**config.mk**
```make
export PLATFORM = asap7
export DESIGN_NAME = demultiplexer_1_to_p_stream
export DESIGN_NICKNAME = d
export VERILOG_FILES = /design/src/rtl/demultiplexer_1_to_p_stream.sv
export SDC_FILE = /design/constraint.sdc
export NUM_CORES = 1
export LEC_CHECK = 0
export ABC_AREA = 1
export BUFFER_PORTS_ARGS = -buffer_cell BUFx2_ASAP7_75t_R
export CORE_AREA = 1 1 16 8.8
export CORNER = TC
export DETAILED_ROUTE_END_ITERATION = 16
export DIE_AREA = 0 0 17 9.8
export GPL_TIMING_DRIVEN = 0
export SYNTH_ARGS = -nofsm -noshare
export SYNTH_HDL_FRONTEND = slang
export SYNTH_SLANG_ARGS = --single-unit
```
**constraint.sdc**
```tcl
# times in ps, capacitances in fF
create_clock -name clock -period 310 [get_ports clock]
set_input_delay 15.5 -clock clock [delete_from_list [all_inputs] [get_ports clock]]
set_output_delay 15.5 -clock clock [all_outputs]
set_load 5 [all_outputs]
```
**src/rtl/demultiplexer_1_to_p_stream.sv**
```systemverilog
// 1-to-P streaming demultiplexer.
// Each of the P = 2^N output channels has a one-word holding register and a
// full flag with valid/ready handshaking. The destination comes from the
// command b, or from a round-robin pointer when mode=1. A full channel whose
// consumer takes its word in the same cycle can accept a new word at once.
`timescale 1ns/1ps
module demultiplexer_1_to_p_stream #(
    parameter int W = 8,
    parameter int N = 2
) (
    input  logic                  clock,
    input  logic                  reset,
    input  logic [W-1:0]          x,
    input  logic [N-1:0]          b,
    input  logic                  mode,
    input  logic                  in_valid,
    output logic                  in_ready,
    output logic [(2**N)*W-1:0]   z,
    output logic [(2**N)-1:0]     out_valid,
    input  logic [(2**N)-1:0]     out_ready,
    output logic [N-1:0]          sel
);

    localparam int P = 2**N;

    logic [N-1:0] rr_reg;
    logic [N-1:0] dest;
    logic         in_xfer;

    // The destination follows the mode input in the same cycle. rr keeps
    // its value while mode=0.
    assign dest     = mode ? rr_reg : b;
    assign sel      = dest;
    // Accept if the target is empty, or if it is emptied on this same edge.
    // Only the target channel is considered, so a stalled channel elsewhere
    // does not block other channels.
    assign in_ready = ~out_valid[dest] | out_ready[dest];
    assign in_xfer  = in_valid & in_ready;

    // Round-robin pointer: advances once per accepted word in mode=1 and
    // wraps naturally because P is a power of two. It never skips a stalled
    // channel.
    always_ff @(posedge clock or posedge reset) begin
        if (reset) begin
            rr_reg <= '0;
        end else if (in_xfer && mode) begin
            rr_reg <= rr_reg + N'(1);
        end
    end

    genvar gi;
    generate
        for (gi = 0; gi < P; gi++) begin : g_chan
            localparam logic [N-1:0] CH = N'(gi);
            logic [W-1:0] data_reg;
            logic         full_reg;
            logic         load;

            assign load = in_xfer && (dest == CH);

            // Holding register and full flag. A load takes priority over a
            // drain on the same edge, so the new word replaces the old one
            // and the flag stays set.
            always_ff @(posedge clock or posedge reset) begin
                if (reset) begin
                    data_reg <= '0;
                    full_reg <= 1'b0;
                end else if (load) begin
                    data_reg <= x;
                    full_reg <= 1'b1;
                end else if (full_reg && out_ready[gi]) begin
                    full_reg <= 1'b0;
                end
            end

            assign out_valid[gi]     = full_reg;
            // An empty channel drives zeros, as a combinational demux would.
            assign z[gi*W +: W]      = full_reg ? data_reg : '0;
        end
    endgenerate

endmodule

```
**asap7_excerpts/config.mk**
```make
# From asap7/config.mk (excerpt)
# The design's config.mk overrides what is set with ?=.
export DONT_USE_CELLS          = *x1p*_ASAP7* *xp*_ASAP7*
export DONT_USE_CELLS          += SDF* ICG*
export PLACE_DENSITY ?= 0.60
export MIN_ROUTING_LAYER       ?= M2
export MIN_CLK_ROUTING_LAYER   ?= M4
export MAX_ROUTING_LAYER       ?= M7
```
**asap7_excerpts/tech.lef**
```lef
# From asap7/lef/asap7_tech_1x_201209.lef (excerpt)
LAYER M2
  TYPE ROUTING ;
  DIRECTION HORIZONTAL ;
  WIDTH 0.018 ;
  PITCH 0.045 0.036 ;
END M2
LAYER M3
  TYPE ROUTING ;
  DIRECTION VERTICAL ;
  PITCH 0.036 ;
  WIDTH 0.018 ;
END M3
LAYER M4
  TYPE ROUTING ;
  DIRECTION HORIZONTAL ;
  PITCH 0.048 ;
  WIDTH 0.024 ;
END M4
LAYER M5
  TYPE ROUTING ;
  DIRECTION VERTICAL ;
  PITCH 0.048 ;
  WIDTH 0.024 ;
END M5
LAYER M6
  TYPE ROUTING ;
  DIRECTION HORIZONTAL ;
  PITCH 0.064 ;
  WIDTH 0.032 ;
END M6
LAYER M7
  TYPE ROUTING ;
  DIRECTION VERTICAL ;
  PITCH 0.064 ;
  WIDTH 0.032 ;
  TYPE ROUTING ;
  DIRECTION VERTICAL ;
END M7
# From asap7/lef/asap7sc7p5t_28_R_1x_220121a.lef (excerpt)
SITE asap7sc7p5t
  CLASS CORE ;
  SIZE 0.054 BY 0.270 ;
END asap7sc7p5t
```
**asap7_excerpts/setRC.tcl**
```tcl
# From asap7/setRC.tcl (excerpt)
# kohm/um and fF/um, for estimates until the routed wires are extracted.
set_layer_rc -layer M2 -resistance 4.62311E-02 -capacitance 1.84542E-01
set_layer_rc -layer M3 -resistance 3.63251E-02 -capacitance 1.53955E-01
set_layer_rc -layer M4 -resistance 2.03083E-02 -capacitance 1.89434E-01
set_layer_rc -layer M5 -resistance 1.93005E-02 -capacitance 1.71593E-01
set_layer_rc -layer M6 -resistance 1.18619E-02 -capacitance 1.76146E-01
set_layer_rc -layer M7 -resistance 1.25311E-02 -capacitance 1.47030E-01
set_wire_rc -signal -resistance 3.23151E-02 -capacitance 1.73323E-01
set_wire_rc -clock -resistance 5.13971E-02 -capacitance 1.44549E-01
```
**asap7_excerpts/cells.lib**
```liberty
/* Excerpt of the cell library that the flow read, with its values unchanged. Cells: for some kinds
   of gate, the type with the most total area after synthesis (run 1). Some cells of the worst setup
   path after layout (run 1) are included. Some of that path's arcs have their delay table, in full.
   Further tables are examples, with their first few index points only. All files have the units and
   conditions of the first. Everything else is left out. */
/* asap7/lib/NLDM/asap7sc7p5t_INVBUF_RVT_TT_nldm_220122.lib.gz */
library (asap7sc7p5t_INVBUF_RVT_TT_nldm_211120) {
  delay_model : table_lookup;
  capacitive_load_unit (1,ff);
  leakage_power_unit : "1pW";
  time_unit : "1ps";
  voltage_unit : "1V";
  nom_temperature : 25;
  nom_voltage : 0.7;
  operating_conditions (PVT_0P7V_25C) {
    process : 1;
    temperature : 25;
    voltage : 0.7;
  }
  lu_table_template (delay_template_7x7_x1) {
    variable_1 : input_net_transition;
    variable_2 : total_output_net_capacitance;
  }
  cell (BUFx12f_ASAP7_75t_R) {
    area : 0.26244;
    pin (Y) {
      direction : output;
      function : "A";
      max_capacitance : 368.64;
      timing () {
        related_pin : "A";
        timing_sense : positive_unate;
        timing_type : combinational;
        cell_rise (delay_template_7x7_x1) {
          index_1 ("5, 10, 20, 40, 80, 160, 320");
          index_2 ("5.76, 11.52, 23.04, 46.08, 92.16, 184.32, 368.64");
          values ( \
            "15.1862, 17.7752, 22.2719, 30.6077, 46.8387, 79.0733, 143.455", \
            "16.961, 19.547, 24.0485, 32.4115, 48.6556, 80.9249, 145.258", \
            "20.194, 22.7676, 27.2723, 35.6106, 51.8465, 84.1, 148.491", \
            "25.062, 27.7024, 32.2982, 40.6709, 56.8764, 89.1262, 153.534", \
            "31.7529, 34.5034, 39.1339, 47.5545, 63.868, 96.2138, 160.479", \
            "40.5799, 43.5814, 48.4611, 56.9025, 73.1442, 105.411, 169.9", \
            "51.7309, 55.1891, 60.4784, 69.1332, 85.4139, 117.54, 181.874" \
          );
        }
      }
    }
    pin (A) {
      direction : input;
      capacitance : 2.34288;
    }
  }
}
/* asap7/lib/NLDM/asap7sc7p5t_OA_RVT_TT_nldm_211120.lib.gz */
library (asap7sc7p5t_OA_RVT_TT_nldm_211120) {
  cell (OAI21x1_ASAP7_75t_R) {
    area : 0.11664;
    leakage_power () {
      value : 140.085;
    }
    pin (Y) {
      direction : output;
      function : "(!A1 * !A2) + (!B)";
      max_capacitance : 46.08;
    }
    pin (A1) {
      direction : input;
      capacitance : 1.1124;
    }
    pin (A2) {
      direction : input;
      capacitance : 0.952497;
    }
    pin (B) {
      direction : input;
      capacitance : 1.25069;
    }
  }
}
/* asap7/lib/NLDM/asap7sc7p5t_SEQ_RVT_TT_nldm_220123.lib */
library (asap7sc7p5t_SEQ_RVT_TT_nldm_220123) {
  lu_table_template (delay_template_7x7) {
    variable_1 : input_net_transition;
    variable_2 : total_output_net_capacitance;
  }
  power_lut_template (passive_power_template_7x1) {
    variable_1 : input_transition_time;
  }
  cell (DFFASRHQNx1_ASAP7_75t_R) {
    area : 0.37908;
    leakage_power () {
      value : 288.555;
    }
    pin (QN) {
      direction : output;
      function : "IQN";
      max_capacitance : 46.08;
      timing () {
        related_pin : "CLK";
        timing_sense : non_unate;
        timing_type : rising_edge;
        cell_fall (delay_template_7x7) {
          index_1 ("5, 10, 20, 40, 80, 160, 320");
          index_2 ("0.72, 1.44, 2.88, 5.76, 11.52, 23.04, 46.08");
          values ( \
            "52.3163, 58.133, 67.2161, 80.6453, 102.26, 141.037, 216.121", \
            "54.0278, 59.8579, 68.9454, 82.3745, 103.994, 142.767, 217.848", \
            "57.3852, 63.2169, 72.3062, 85.7377, 107.359, 146.133, 221.215", \
            "63.0432, 68.8819, 77.9739, 91.4094, 113.046, 151.79, 226.828", \
            "71.2421, 77.1001, 86.1947, 99.6339, 121.274, 160.028, 235.072", \
            "82.509, 88.3227, 97.4044, 110.844, 132.466, 171.227, 246.26", \
            "97.6352, 103.419, 112.47, 125.896, 147.549, 186.348, 261.403" \
          );
        }
      }
    }
    pin (CLK) {
      direction : input;
      capacitance : 0.462899;
      internal_power () {
        when : "(!D * !RESETN * !SETN * !QN)";
        rise_power (passive_power_template_7x1) {
          index_1 ("5, 10, 20");
          values ( \
            "0.267014, 0.264108, 0.259228" \
          );
        }
      }
    }
    pin (D) {
      direction : input;
      capacitance : 0.561679;
    }
    pin (RESETN) {
      direction : input;
      capacitance : 0.73979;
    }
    pin (SETN) {
      direction : input;
      capacitance : 1.07945;
    }
    ff (IQN,IQNN) {
      clear : "!SETN";
      clocked_on : "CLK";
      next_state : "!D";
      preset : "!RESETN";
    }
  }
}
/* asap7/lib/NLDM/asap7sc7p5t_SIMPLE_RVT_TT_nldm_211120.lib.gz */
library (asap7sc7p5t_SIMPLE_RVT_TT_nldm_211120) {
  cell (NAND3x1_ASAP7_75t_R) {
    area : 0.16038;
    leakage_power () {
      value : 116.986;
    }
    pin (Y) {
      direction : output;
      function : "(!A) + (!B) + (!C)";
      max_capacitance : 46.08;
    }
    pin (A) {
      direction : input;
      capacitance : 1.29358;
    }
    pin (B) {
      direction : input;
      capacitance : 1.26033;
    }
    pin (C) {
      direction : input;
      capacitance : 1.208;
    }
  }
  cell (NOR2x1_ASAP7_75t_R) {
    area : 0.08748;
    leakage_power () {
      value : 82.0628;
    }
    pin (Y) {
      direction : output;
      function : "(!A * !B)";
      max_capacitance : 46.08;
    }
    pin (A) {
      direction : input;
      capacitance : 1.00136;
    }
    pin (B) {
      direction : input;
      capacitance : 1.01718;
    }
  }
}
```
# After elaboration in Yosys (flattened, before gate mapping)
# Cells that the tools add are included.
# Widths: inputs -> output; s select.
[word_totals]
out_inout_bits = 39
word_cells = 48
input_bits = 18
reg_bits = 38
[op_classes]
eq_ne = 3
mux = 17
reduce_logical = 14
n_bitwise = 3
n_lt_le_gt_ge = 1
add_sub_neg = 1
[op_table]
columns = ["op", "count"]
rows = [
  ["$mux 8", 4],
  ["$mux 1", 10],
  ["$logic_and 1x1->1", 9],
  ["$reduce_bool 2->1", 4],
  ["$bmux 1 s2", 2],
  ["$eq 2x2->1 const B", 2],
  ["$lt 2x3->1 const B", 1],
  ["$add 2x1->2 const B", 1],
  ["$eq 2x1->1 const B", 1],
  ["$logic_not 2->1", 1],
  ["$mux 2", 1],
  ["$and 1x1->1", 1],
  ["$not 1->1", 1],
  ["$or 1x1->1", 1],
]

# Longest topological paths before layout
# Gate-level depths: netlist (run 1).
[depth]
depth_word = 8
ltp_mapped = 12

# Worst setup path before layout (run 1)
# No wires, ideal clock.
[synth_timing]
path_type = "register to register"
from = "register rr_reg[0]"
to = "register rr_reg[1]"
stages_incl_launch_ff = 11
slack_ps = 27.1
arrival_ps = 261.0
path_cell_list = "DFFASRHQNx1 -> INVx1 -> NAND2x1 -> AOI21x1 -> OAI21x1 -> NAND2x1 -> AOI21x1 -> BUFx6f -> BUFx12f -> NAND3x1 -> NAND2x2"
[synth_via]
elab_chain_len = 7
word_cells_on_any_way = 10
classes_between = "1 x add/sub; 5 x mux; 3 x bitwise; 1 x reduce/logical"
[synth_lines]
columns = ["item", "line_no", "source"]
rows = [
  ["start: declaration", "26", "logic [N-1:0] rr_reg;"],
  ["start signal: assignment", "47", "rr_reg <= rr_reg + N'(1);"],
  ["$mux 2", "32", "assign dest = mode ? rr_reg : b;"],
  ["$bmux 1 s2", "37", "assign in_ready = ~out_valid[dest] | out_ready[dest];"],
  ["$mux 1 (implied by the code)", "37", ""],
  ["$not 1->1", "37", ""],
  ["$or 1x1->1", "37", ""],
  ["$and 1x1->1", "38", "assign in_xfer = in_valid & in_ready;"],
  ["$logic_and 1x1->1", "46", "end else if (in_xfer && mode) begin"],
]
# Several ways; a longest one is shown, not always the timed one. The select of a mux whose other input is x is not followed.
# A chain may end at the register's enable or synchronous reset.

# Final worst setup path (run 1)
[layout_timing]
from = "register rr_reg[0]"
to = "register g_chan[1].data_reg[7]"
[layout_via]
elab_chain_len = 7
word_cells_on_any_way = 10
classes_between = "1 x eq/ne; 5 x mux; 3 x bitwise; 1 x reduce/logical"
[layout_lines]
columns = ["item", "line_no", "source"]
rows = [
  ["$mux 2 *", "32", ""],
  ["$bmux 1 s2", "37", ""],
  ["$mux 1 (implied by the code)", "37", ""],
  ["$not 1->1", "37", ""],
  ["$or 1x1->1", "37", ""],
  ["$and 1x1->1", "38", ""],
  ["$logic_and 1x1->1 *", "59", "assign load = in_xfer && (dest == CH);"],
  ["end signal: assignment", "66", "data_reg <= '0;"],
  ["end signal: assignment", "69", "data_reg <= x;"],
  ["end: declaration", "55", "logic [W-1:0] data_reg;"],
]
# Every way passes the cells marked *; elsewhere a longest branch is shown, timed or not. The select of a mux whose other input is x is not followed.

# The excerpt's cells in the synthesized netlist (run 1)
[synth_cells_by_type]
columns = ["lib_cell", "count", "total_area_um2"]
rows = [
  ["DFFASRHQNx1", 38, 14.405],
  ["OAI21x1", 47, 5.482],
  ["NAND3x1", 33, 5.293],
  ["NOR2x1", 37, 3.237],
  ["BUFx12f", 7, 1.837],
  ["types not in the excerpt (14)", 139, 12.510],
  ["total", 301, 42.763],
]

# Slew, load and delay along the final worst setup path (run 1)
# Loads are pin plus wire capacitance. Wire resistance can move a delay away from a plain table lookup.
[layout_launch]
path_type = "register to register"
launch_clock_arrival_ps = 56.1
[layout_path_arcs]
columns = ["lib_cell", "arc", "edge_in_out", "input_wire_delay_ps", "in_slew_ps", "output_load_fF", "cell_delay_ps"]
rows = [
  ["DFFASRHQNx1", "CLK to QN", "rise to fall", 0.0, 22.9, 1.36, 63.3],
  ["BUFx3", "A to Y", "fall to fall", 0.1, 26.8, 3.25, 26.7],
  ["AND2x2", "A to Y", "fall to fall", 0.5, 12.9, 4.41, 28.7],
  ["OAI21x1", "A2 to Y", "fall to rise", 0.2, 20.4, 1.92, 19.1],
  ["INVx1", "A to Y", "rise to fall", 0.2, 28.4, 1.01, 12.9],
  ["OAI21x1", "A2 to Y", "fall to rise", 0.1, 13.8, 1.12, 14.2],
  ["NAND2x1", "B to Y", "rise to fall", 0.1, 19.9, 1.13, 11.8],
  ["OAI21x1", "A2 to Y", "fall to rise", 0.1, 13.4, 1.98, 17.5],
  ["BUFx6f", "A to Y", "rise to rise", 0.2, 25.4, 14.51, 28.8],
  ["BUFx12f", "A to Y", "rise to rise", 1.0, 27.7, 11.94, 23.2],
  ["OAI21x1", "A2 to Y", "rise to fall", 4.5, 20.7, 1.93, 15.1],
  ["NAND2x2", "A to Y", "fall to rise", 0.1, 23.7, 0.66, 14.9],
]
[layout_capture]
arrival_ps = 339.4
required_ps = 350.1
slack_ps = 10.7

==> results_tabular.tex, run 1 <==
\begin{tabular}{lr}
\hline
Metric & Value \\
\hline
\multicolumn{2}{l}{\textbf{Synthesis}} \\
Largest cells by area after synthesis & DFFASRHQNx1\_ASAP7\_75t\_R 34\%, OAI21x1\_ASAP7\_75t\_R 13\%, NAND3x1\_ASAP7\_75t\_R 12\%, NAND2x2\_ASAP7\_75t\_R 9.5\%, NOR2x1\_ASAP7\_75t\_R 7.6\% \\
Total standard cell area after synthesis & 42.8 sq um \\
Synth cell types & 19 \\
Avg Inst Size Synth & 0.142 sq um \\
Register bit count reported by yosys & 38 \\
Number of warnings printed during yosys synthesis & 1 \\
Post-synth top area cell & DFFASRHQNx1\_ASAP7\_75t\_R \\
Share of the synthesized area in the top cell type & 0.337 \\
Sequential cell area fraction in the yosys report & 0.337 \\
Instance count of the mapped netlist & 301 \\
\multicolumn{2}{l}{\textbf{GRT}} \\
Number of global-route vias before repair & 2733 \\
Gr usage total & 0.0690 \\
First-pass GRT wire length & 1410 um \\
Maximum number of pins on one net before global-route repair & 16 \\
Grt ovf & 0 \\
\multicolumn{2}{l}{\textbf{Worst setup path}} \\
Kind of capture point of the worst setup path & flip-flop \\
Critical path data required time & 350 ps \\
Source of the worst register-to-register timing path & rr\_reg[0] \\
Crit-path leading delay family & buffers and inverters \\
Flop-to-flop setup slack & 11 ps \\
Library cell appearing most often on the critical path & OAI21x1\_ASAP7\_75t\_R \\
Arrival time of data at the critical path endpoint & 339 ps \\
Delay of the slowest cell on the worst path & 63 ps \\
WP buf/inv & 4 \\
Worst r2r dst & g\_chan[1].data\_reg[7] \\
Critical-path cell list & BUFx3 > AND2x2 > OAI21x1 > INVx1 > OAI21x1 > NAND2x1 > OAI21x1 > BUFx6f > BUFx12f > OAI21x1 > NAND2x2 \\
Type of the setup path with the least slack & reg -> reg \\
Crit Path Max Fanout & 10 \\
FF-to-FF path depth & 11 \\
Slowest stage cell on the critical path & DFFASRHQNx1\_ASAP7\_75t\_R \\
Setup crit start kind & flip-flop \\
\multicolumn{2}{l}{\textbf{Power}} \\
Power Dens Cells & 16600 mW/mm\^{}2 \\
Leakage dissipation & 35.7 nW \\
Worst vdd ir & 0.00406 V \\
Clock network fraction of design power & 0.099 \\
Power share of the combinational group & 0.575 \\
Share of total power consumed by net switching & 0.480 \\
Register share of total power & 0.326 \\
Int Pwr & 0.452 mW \\
Net Sw Power & 0.418 mW \\
\multicolumn{2}{l}{\textbf{Cells and area}} \\
Diode count & 0 \\
Commonest cells after routing, fill and taps aside & 87 x BUFx2\_ASAP7\_75t\_R, 47 x OAI21x1\_ASAP7\_75t\_R, 45 x INVx1\_ASAP7\_75t\_R, 38 x DFFASRHQNx1\_ASAP7\_75t\_R, 38 x TIEHIx1\_ASAP7\_75t\_R \\
Flip-flop count of the largest register after layout & 32 \\
Area added between synthesis and finish & 22.4\% \\
Most frequent standard cell in the layout excluding fill and tap cells & BUFx2\_ASAP7\_75t\_R \\
Share of post-route cells with drive strength above 1 & 0.361 \\
Layout fillers & 627 \\
Number of nets in the finished design & 435 \\
\multicolumn{2}{l}{\textbf{Timing}} \\
Tmin final & 299 ps \\
Setup repair after global routing missed its margin & false \\
Number of hold violations in the final report & 0 \\
Final setup fails & 0 \\
Final cycle utilization of the critical path & 0.965 \\
Smallest setup slack after layout & 10.7 ps \\
Setup\_tns & 0 ps \\
Fmax & 3.34 GHz \\
Relative slew slack & 0.685 \\
Slew of the pin with the lowest slew margin & 101 ps \\
Final Hold Slack & 2.47 ps \\
Largest clock skew in the final design & 3.80 ps \\
Final-report max-slew violation count & 0 \\
\multicolumn{2}{l}{\textbf{Placed design}} \\
Port Buffer Count & 47 \\
Dpl hpwl & 716 um \\
Gpl congestion & 0.552 \\
Setup WS pre-CTS & -8.51 ps \\
\multicolumn{2}{l}{\textbf{Drt}} \\
Post-Route WL & 908 um \\
Via density per instance & 6.00 \\
Average wire length per cell after detail routing & 1.92 um \\
Residual DRC count & 0 \\
M4 Routed Length & 78 um \\
Wl on M2 & 453 um \\
DRC violation total after the first TritonRoute iteration & 89 \\
Vias post-DR & 2844 \\
Detailed-router iteration count before antenna repair & 2 \\
Routed wl M3 & 346 um \\
Residual antenna-violating net count after detailed routing & 0 \\
\multicolumn{2}{l}{\textbf{Clocking}} \\
CTS Buffer Depth & 2 \\
Total number of H-tree levels & 2 \\
CTS buffer count & 5 \\
CTS tree & built \\
Clock Latency Late Sink & 57 ps \\
Clock slew at the register clock pins of the worst setup and hold paths & 23 ps \\
Root buffer selected by CTS & BUFx4\_ASAP7\_75t\_R \\
Clock Sink Count & 38 \\
\multicolumn{2}{l}{\textbf{Floorplan}} \\
Core Area & 113 sq um \\
I/O pin total & 57 \\
Standard-cell rows & 28 \\
Die Area & 167 sq um \\
Die span in x & 17 um \\
Vertical die dimension & 9.80 um \\
Starting density of the core & 0.378 \\
\multicolumn{2}{l}{\textbf{Hold path}} \\
Worst hold path startpoint & out\_ready[0] \\
Hold crit path type & in -> reg \\
Endpoint of the worst hold-timing path & g\_chan[0].full\_reg \\
Worst Hold Depth & 4 \\
\multicolumn{2}{l}{\textbf{Status}} \\
Outcome & finished clean \\
\multicolumn{2}{l}{\textbf{Run}} \\
Number of maximum-capacitance violations & 0 \\
\hline
\end{tabular}
==> final cells by class <==
class	instances	area [sq um]	area share
clock buffer	7	0.656	0.0125
timing repair buffer	72	5.54	0.106
sequential	38	14.4	0.275
inverter	53	2.60	0.0496
multi-input combinational	182	22.3	0.426
tap	56	1.63	0.0312
clock inverter	1	0.0729	0.00139
tie	38	1.66	0.0318
buffer	27	3.48	0.0666
==> kinds of logic (layout without fill, tap and decap cells) <==
| kind of cell | Yosys count | count (layout) | synth area share |
|---|---|---|---|
| AOI/OAI and AO/OA | 64 | 64 | 0.177 |
| buffers and inverters | 80 | 160 | 0.142 |
| DFF | 38 | 38 | 0.337 |
| and+or+nand+nor | 118 | 118 | 0.343 |
| other | 1 | 38 | 0.00102 |
==> per-stage QoR <==
stage	power [mW]	cell area (sq um)	std cells	util
final	0.870	52.3	474	0.463
after global routing	0.905	52.3	474	0.463
after CTS	0.872	52.2	472	0.461
after detailed placement	0.780	49.8	443	0.441
after global placement	0.774	49.4	441	0.437
after floorplan	0.703	44.4	338	-
==> cell usage after synthesis (all sizes together) <==
cell,n
INV,53
OAI21,47
NOR2,42
NAND2,41
DFFASRHQN,38
NAND3,33
BUF,27
AOI21,13
OAI22,4
AND2,2
TIEHI,1
==> worst reg2reg max path, stage delays in order (launching register included) <==
cell and delay [ps]:
DFFASRHQNx1_ASAP7_75t_R 63, BUFx3_ASAP7_75t_R 27, AND2x2_ASAP7_75t_R 29, OAI21x1_ASAP7_75t_R 19, INVx1_ASAP7_75t_R 13, OAI21x1_ASAP7_75t_R 14
NAND2x1_ASAP7_75t_R 12, OAI21x1_ASAP7_75t_R 18, BUFx6f_ASAP7_75t_R 29, BUFx12f_ASAP7_75t_R 24, OAI21x1_ASAP7_75t_R 20, NAND2x2_ASAP7_75t_R 15
==> how the worst max path moves through the flow <==
stage	from	endpoint	cells after the start
floorplan	rr_reg[0]	rr_reg[1]	10
global placement	rr_reg[0]	g_chan[1].data_reg[4]	10
detailed placement	rr_reg[0]	g_chan[3].data_reg[5]	10
CTS	rr_reg[0]	g_chan[2].data_reg[5]	10
global route	rr_reg[0]	g_chan[2].data_reg[5]	11
finish	rr_reg[0]	g_chan[1].data_reg[7]	11
==> what timing repair did <==
item / in CTS / in global routing
setup buffers: 0 / 2
endpoints found under the setup margin: 31 / 32
gates resized for setup: 1 / 0
hold buffers: 21 / 0
endpoints found under the hold margin: 46 / 0
pin swaps: 0 / 0
==> power groups by stage <==
stage | Sequential, mW | Combinational, mW | Clock (mW)
5_1_grt | 0.287 | 0.524 | 0.0936
4_1_cts | 0.287 | 0.496 | 0.0890
3_3_place_gp | 0.293 | 0.481 | 0
2_1_floorplan | 0.284 | 0.419 | 0
6_report | 0.284 | 0.501 | 0.0862
3_5_place_dp | 0.291 | 0.489 | 0
==> layer usage <==
metal,up-vias,global-route usage,share of wire
M7,-,0,0
M6,0,0,0
M5,0,0.0194,0.032
M4,31,0.0274,0.086
M3,133,0.104,0.38
M2,1564,0.192,0.50
M1,1116,-,-
No activity file was read; power rests on OpenSTA's default activity.
==> run 2: changes to the inputs <==
--- a/config.mk
+++ b/config.mk
@@ -7,11 +7,12 @@
 export LEC_CHECK = 0
 export ABC_AREA = 1
 export BUFFER_PORTS_ARGS = -buffer_cell BUFx2_ASAP7_75t_R
-export CORE_AREA = 1 1 16 8.8
+export CORE_AREA = 1 1 13.6 7.6
 export CORNER = TC
 export DETAILED_ROUTE_END_ITERATION = 16
-export DIE_AREA = 0 0 17 9.8
+export DIE_AREA = 0 0 14.6 8.6
 export GPL_TIMING_DRIVEN = 0
+export PLACE_DENSITY = 0.78
 export SYNTH_ARGS = -nofsm -noshare
 export SYNTH_HDL_FRONTEND = slang
 export SYNTH_SLANG_ARGS = --single-unit
==> run 2 against run 1 <==
Compared with the run above: via count is 3.4% higher; count of clock-buffer cells in the layout stayed put; cell area is 0.14% lower; critical path type unchanged; critical endpoint is now g_chan[2].data_reg[2]; total power is 0.28% higher; worst hold slack better by 0.11 ps.
==> results_tabular.tex, run 2 (synthesized netlist as in run 1, its figures left out) <==
\begin{tabular}{lr}
\hline
Metric & Value \\
\hline
\multicolumn{2}{l}{\textbf{Worst setup path}} \\
Library cell appearing most often on the critical path & OAI21x1\_ASAP7\_75t\_R \\
FF-to-FF path depth & 10 \\
Critical path data required time & 348 ps \\
Slowest stage cell on the critical path & DFFASRHQNx1\_ASAP7\_75t\_R \\
Setup crit start kind & flip-flop \\
Critical-path cell list & NAND2x2 > OAI21x1 > BUFx12f > AOI21x1 > NOR2x1 > OAI21x1 > BUFx6f > BUFx12f > OAI21x1 > NAND2x2 \\
Type of the setup path with the least slack & reg -> reg \\
Arrival time of data at the critical path endpoint & 341 ps \\
Crit Path Max Fanout & 10 \\
Kind of capture point of the worst setup path & flip-flop \\
Delay of the slowest cell on the worst path & 76 ps \\
\multicolumn{2}{l}{\textbf{Clocking}} \\
Root buffer selected by CTS & BUFx4\_ASAP7\_75t\_R \\
CTS Buffer Depth & 2 \\
Clock slew at the register clock pins of the worst setup and hold paths & 22 ps \\
CTS buffer count & 5 \\
CTS tree & built \\
Clock Latency Late Sink & 56 ps \\
Clock Sink Count & 38 \\
Total number of H-tree levels & 2 \\
\multicolumn{2}{l}{\textbf{Timing}} \\
Final cycle utilization of the critical path & 0.977 \\
Largest clock skew in the final design & 3.08 ps \\
Setup\_tns & 0 ps \\
Final setup fails & 0 \\
Number of hold violations in the final report & 0 \\
Slew of the pin with the lowest slew margin & 106 ps \\
Final Hold Slack & 2.58 ps \\
Tmin final & 303 ps \\
Final-report max-slew violation count & 0 \\
Setup repair after global routing missed its margin & false \\
Fmax & 3.30 GHz \\
Relative slew slack & 0.669 \\
\multicolumn{2}{l}{\textbf{Drt}} \\
Via density per instance & 6.31 \\
Residual antenna-violating net count after detailed routing & 0 \\
Residual DRC count & 0 \\
Vias post-DR & 2942 \\
Post-Route WL & 856 um \\
Detailed-router iteration count before antenna repair & 4 \\
Average wire length per cell after detail routing & 1.84 um \\
DRC violation total after the first TritonRoute iteration & 70 \\
\multicolumn{2}{l}{\textbf{Floorplan}} \\
Standard-cell rows & 24 \\
Vertical die dimension & 8.60 um \\
Core Area & 81.2 sq um \\
Die Area & 126 sq um \\
I/O pin total & 57 \\
Starting density of the core & 0.527 \\
Die span in x & 14.6 um \\
\multicolumn{2}{l}{\textbf{Placed design}} \\
Area after DPL & 49.6 sq um \\
Gpl congestion & 0.557 \\
Dpl hpwl & 667 um \\
Port Buffer Count & 47 \\
\multicolumn{2}{l}{\textbf{GRT}} \\
Number of global-route vias before repair & 2748 \\
First-pass GRT wire length & 1380 um \\
Maximum number of pins on one net before global-route repair & 16 \\
Grt ovf & 0 \\
Gr usage total & 0.0869 \\
\multicolumn{2}{l}{\textbf{Cells and area}} \\
Finished Cell Area & 52.3 sq um \\
Area added between synthesis and finish & 22.2\% \\
Commonest cells after routing, fill and taps aside & 86 x BUFx2\_ASAP7\_75t\_R, 47 x OAI21x1\_ASAP7\_75t\_R, 44 x INVx1\_ASAP7\_75t\_R, 38 x DFFASRHQNx1\_ASAP7\_75t\_R, 38 x TIEHIx1\_ASAP7\_75t\_R \\
Most frequent standard cell in the layout excluding fill and tap cells & BUFx2\_ASAP7\_75t\_R \\
Diode count & 0 \\
Flip-flop count of the largest register after layout & 32 \\
Number of nets in the finished design & 436 \\
Share of post-route cells with drive strength above 1 & 0.366 \\
\multicolumn{2}{l}{\textbf{Hold path}} \\
Worst Hold Depth & 4 \\
Hold crit path type & in -> reg \\
\multicolumn{2}{l}{\textbf{Status}} \\
Outcome & finished clean \\
\multicolumn{2}{l}{\textbf{Run}} \\
Number of maximum-capacitance violations & 0 \\
\multicolumn{2}{l}{\textbf{Power}} \\
Leakage dissipation & 36.0 nW \\
Worst vdd ir & 0.00382 V \\
Power Dens Cells & 16700 mW/mm\^{}2 \\
\hline
\end{tabular}
## run 2: changes by cell type in the layout (fill, tap and decap cells not counted), sizes merged
cell / before / now
BUF: 106 / 107
INV: 54 / 53
## run 2: critical path: cells and delay by family (launching register included)
family	cells	cell delay, ps
AO/OA/AOI/OAI	4	71
AND/OR/NAND/NOR	3	53
flip-flops	1	76
buffers and inverters	3	78
## run 2: timing repair
item / in CTS / in global routing
setup buffers: 0 / 4
hold buffers: 20 / 0
hold endpoints to repair: 48 / 0
setup endpoints to repair: 0 / 32
gates resized for setup: 0 / 4
## run 2: metal layers
metal	vias to the layer above	wire, um	global-route usage	part of all wire
M7	-	0	0	0
M6	0	0	0	0
M5	0	29	0.0243	0.034
M4	36	96	0.0293	0.11
M3	187	369	0.145	0.43
M2	1602	360	0.228	0.42
M1	1117	-	-	-
## run 2: metrics by stage
stage	worst slack, ps	util	cells	total power [mW]
2_1_floorplan	27.1	-	338	0.703
3_3_place_gp	5.24	0.606	433	0.770
3_5_place_dp	2.99	0.610	435	0.778
4_1_cts	0.959	0.636	462	0.863
5_1_grt	0.142	0.644	466	0.905
6_report	7.28	0.644	466	0.873
## run 2: final timing paths
| path | from | to | slack [ps] |
|---|---|---|---|
| hold reg to reg | g_chan[0].data_reg[5] | g_chan[0].data_reg[5] | 70 |
| setup reg to reg | rr_reg[1] | g_chan[2].data_reg[2] | 7 |
| hold / removal | mode | rr_reg[0] | 3 |
| setup / recovery | rr_reg[1] | g_chan[2].data_reg[2] | 7 |
| max in group asynchronous | reset | g_chan[0].data_reg[2] | 188 |
| min in group asynchronous | reset | g_chan[1].data_reg[0] | 14 |
## run 2: final cells by class
type,count,area [sq um]
timing repair buffer,73,5.64
clock buffer,7,0.656
fill,426,28.9
tie,38,1.66
inverter,53,2.61
tap,48,1.40
buffer,27,3.48
sequential,38,14.4
multi-input combinational,182,22.4
## run 2: power by group
group | internal [mW] | total [mW] | switching, mW | leakage, nW
logic | 0.187 | 0.508 | 0.321 | 28.8
registers | 0.234 | 0.285 | 0.0507 | 6.41
clock network | 0.0356 | 0.0804 | 0.0448 | 0.733
total | 0.456 | 0.873 | 0.416 | 36.0
==> run 3: changes to the inputs <==
--- a/config.mk
+++ b/config.mk
@@ -7,12 +7,12 @@
 export LEC_CHECK = 0
 export ABC_AREA = 1
 export BUFFER_PORTS_ARGS = -buffer_cell BUFx2_ASAP7_75t_R
-export CORE_AREA = 1 1 13.6 7.6
+export CORE_AREA = 1 1 13.4 7.5
 export CORNER = TC
 export DETAILED_ROUTE_END_ITERATION = 16
-export DIE_AREA = 0 0 14.6 8.6
+export DIE_AREA = 0 0 14.4 8.5
 export GPL_TIMING_DRIVEN = 0
-export PLACE_DENSITY = 0.78
+export PLACE_DENSITY = 0.8
 export SYNTH_ARGS = -nofsm -noshare
 export SYNTH_HDL_FRONTEND = slang
 export SYNTH_SLANG_ARGS = --single-unit
==> run 3 against run 2 <==
Compared with the run above: die area down 2.5%; routed wire length up 2.0%; combinational power about the same; non-clock buffer count unchanged; sequential cell count unchanged; largest cell class unchanged; via count up 0.41%; first-iteration DRC count up 2.9%; critical path depth unchanged; highest routed layer unchanged; global-route usage up 0.41 points; worst setup slack better by 0.11 ps; core utilization up 4.0 points; critical path type unchanged; total power up 3.3%.
==> results_tabular.tex, run 3 (synthesized netlist as in run 1, its figures left out) <==
\begin{tabular}{lr}
\hline
Metric & Value \\
\hline
\multicolumn{2}{l}{\textbf{Power}} \\
Total power draw & 0.901 mW \\
Worst vdd ir & 0.00594 V \\
Power Dens Cells & 17200 mW/mm\^{}2 \\
Leakage dissipation & 36.4 nW \\
\multicolumn{2}{l}{\textbf{Drt}} \\
Residual DRC count & 0 \\
Residual antenna-violating net count after detailed routing & 0 \\
Average wire length per cell after detail routing & 1.88 um \\
Vias post-DR & 2954 \\
DRC violation total after the first TritonRoute iteration & 72 \\
Post-Route WL & 873 um \\
Via density per instance & 6.35 \\
Detailed-router iteration count before antenna repair & 4 \\
\multicolumn{2}{l}{\textbf{Placed design}} \\
Setup WS pre-CTS & 0.155 ps \\
Gpl congestion & 0.534 \\
Port Buffer Count & 47 \\
Dpl hpwl & 671 um \\
\multicolumn{2}{l}{\textbf{Worst setup path}} \\
Kind of capture point of the worst setup path & flip-flop \\
Arrival time of data at the critical path endpoint & 342 ps \\
Crit-path leading delay family & buffers and inverters \\
Setup crit start kind & flip-flop \\
Crit Path Max Fanout & 10 \\
Worst r2r dst & g\_chan[1].data\_reg[6] \\
Critical path data required time & 350 ps \\
Flop-to-flop setup slack & 7 ps \\
Library cell appearing most often on the critical path & OAI21x1\_ASAP7\_75t\_R \\
Source of the worst register-to-register timing path & rr\_reg[0] \\
Type of the setup path with the least slack & reg -> reg \\
Delay of the slowest cell on the worst path & 80 ps \\
WP buf/inv & 3 \\
Slowest stage cell on the critical path & DFFASRHQNx1\_ASAP7\_75t\_R \\
Critical-path cell list & BUFx3 > NOR2x2 > OAI21x1 > AOI21x1 > NOR2x1 > OAI21x1 > BUFx6f > BUFx12f > OAI21x1 > NAND2x2 \\
FF-to-FF path depth & 10 \\
\multicolumn{2}{l}{\textbf{Floorplan}} \\
Die span in x & 14.4 um \\
Vertical die dimension & 8.50 um \\
Starting density of the core & 0.557 \\
Die Area & 122 sq um \\
I/O pin total & 57 \\
Standard-cell rows & 23 \\
Core Area & 76.8 sq um \\
\multicolumn{2}{l}{\textbf{Clocking}} \\
CTS buffer count & 5 \\
Clock Sink Count & 38 \\
Clock Latency Late Sink & 56 ps \\
CTS Buffer Depth & 2 \\
Clock slew at the register clock pins of the worst setup and hold paths & 24 ps \\
Root buffer selected by CTS & BUFx4\_ASAP7\_75t\_R \\
CTS tree & built \\
Total number of H-tree levels & 2 \\
\multicolumn{2}{l}{\textbf{GRT}} \\
Gr usage total & 0.0911 \\
Number of global-route vias before repair & 2704 \\
Maximum number of pins on one net before global-route repair & 17 \\
First-pass GRT wire length & 1370 um \\
Grt ovf & 0 \\
\multicolumn{2}{l}{\textbf{Cells and area}} \\
Commonest cells after routing, fill and taps aside & 84 x BUFx2\_ASAP7\_75t\_R, 47 x OAI21x1\_ASAP7\_75t\_R, 44 x INVx1\_ASAP7\_75t\_R, 38 x DFFASRHQNx1\_ASAP7\_75t\_R, 38 x TIEHIx1\_ASAP7\_75t\_R \\
Share of post-route cells with drive strength above 1 & 0.370 \\
Utilization of the core after routing & 0.684 \\
Area added between synthesis and finish & 22.8\% \\
Diode count & 0 \\
Number of nets in the finished design & 436 \\
Flip-flop count of the largest register after layout & 32 \\
Most frequent standard cell in the layout excluding fill and tap cells & BUFx2\_ASAP7\_75t\_R \\
\multicolumn{2}{l}{\textbf{Hold path}} \\
Endpoint of the worst hold-timing path & g\_chan[0].full\_reg \\
Worst hold path startpoint & out\_ready[0] \\
Hold crit path type & in -> reg \\
Worst Hold Depth & 4 \\
\multicolumn{2}{l}{\textbf{Timing}} \\
Tmin final & 303 ps \\
Relative slew slack & 0.553 \\
Setup\_tns & 0 ps \\
Number of hold violations in the final report & 0 \\
Final Hold Slack & 2.87 ps \\
Final setup fails & 0 \\
Final-report max-slew violation count & 0 \\
Final cycle utilization of the critical path & 0.976 \\
Fmax & 3.30 GHz \\
Smallest setup slack after layout & 7.38 ps \\
Largest clock skew in the final design & 3.66 ps \\
Slew of the pin with the lowest slew margin & 143 ps \\
\multicolumn{2}{l}{\textbf{Run}} \\
Number of maximum-capacitance violations & 0 \\
\multicolumn{2}{l}{\textbf{Status}} \\
Outcome & finished clean \\
\hline
\end{tabular}
==> run 3: layer usage <==
layer  global-route usage  vias to the layer above  part of all wire  wire length [um]
M6                      0                        0                 0                 0
M3                  0.161                      186              0.43               377
M4                 0.0302                       40              0.10                90
M5                 0.0196                        0             0.032                28
M2                  0.234                     1610              0.43               377
M7                      0                        -                 0                 0
M1                      -                     1118                 -                 -
==> run 3: how the worst max path moves through the flow <==
stage	start	end	slack, ps	cells after the start
floorplan	rr_reg[0]	rr_reg[1]	27	10
CTS	rr_reg[1]	in_ready	9	8
detailed placement	rr_reg[0]	rr_reg[1]	0.2	10
global route	rr_reg[0]	g_chan[1].data_reg[2]	-0.6	10
finish	rr_reg[0]	g_chan[1].data_reg[6]	7	10
global placement	rr_reg[0]	g_chan[1].data_reg[2]	5	10
==> run 3: worst reg2reg max path, delay by kind of cell, from the launching register on <==
family                 cells  stage delay, ps
buffers and inverters      3              85
DFF                        1              80
AOI/OAI and AO/OA          4              69
and+or+nand+nor            3              54
==> run 3: metrics by stage <==
stage	instance area, sq um	std cells
floorplan	44.4	338
global placement	49.1	431
detailed placement	49.5	433
CTS	51.9	460
global route	52.5	465
finish	52.5	465
==> run 3: power by group <==
group / total, mW / switching [mW] / leakage (nW) / internal (mW)
clock network: 0.105 / 0.0484 / 1.21 / 0.0565
logic: 0.509 / 0.322 / 28.8 / 0.187
registers: 0.287 / 0.0534 / 6.41 / 0.234
==> run 3: area by class of cell <==
type	instances	area, sq um
fillers	385	24.3
clock buffers	8	0.962
repair buffers	73	5.60
well taps	46	1.34
inverters	53	2.61
plain buffers	27	3.48
tie cells	38	1.66
multi-input cells	182	22.5
flip-flops and latches	38	14.4
==> run 3: repair_timing <==
item | CTS | global route
pin swaps | 0 | 1
gates resized for setup | 1 | 4
endpoints found under the setup margin | 1 | 24
hold buffers | 19 | 0
setup buffers | 0 | 5
endpoints found under the hold margin | 52 | 0
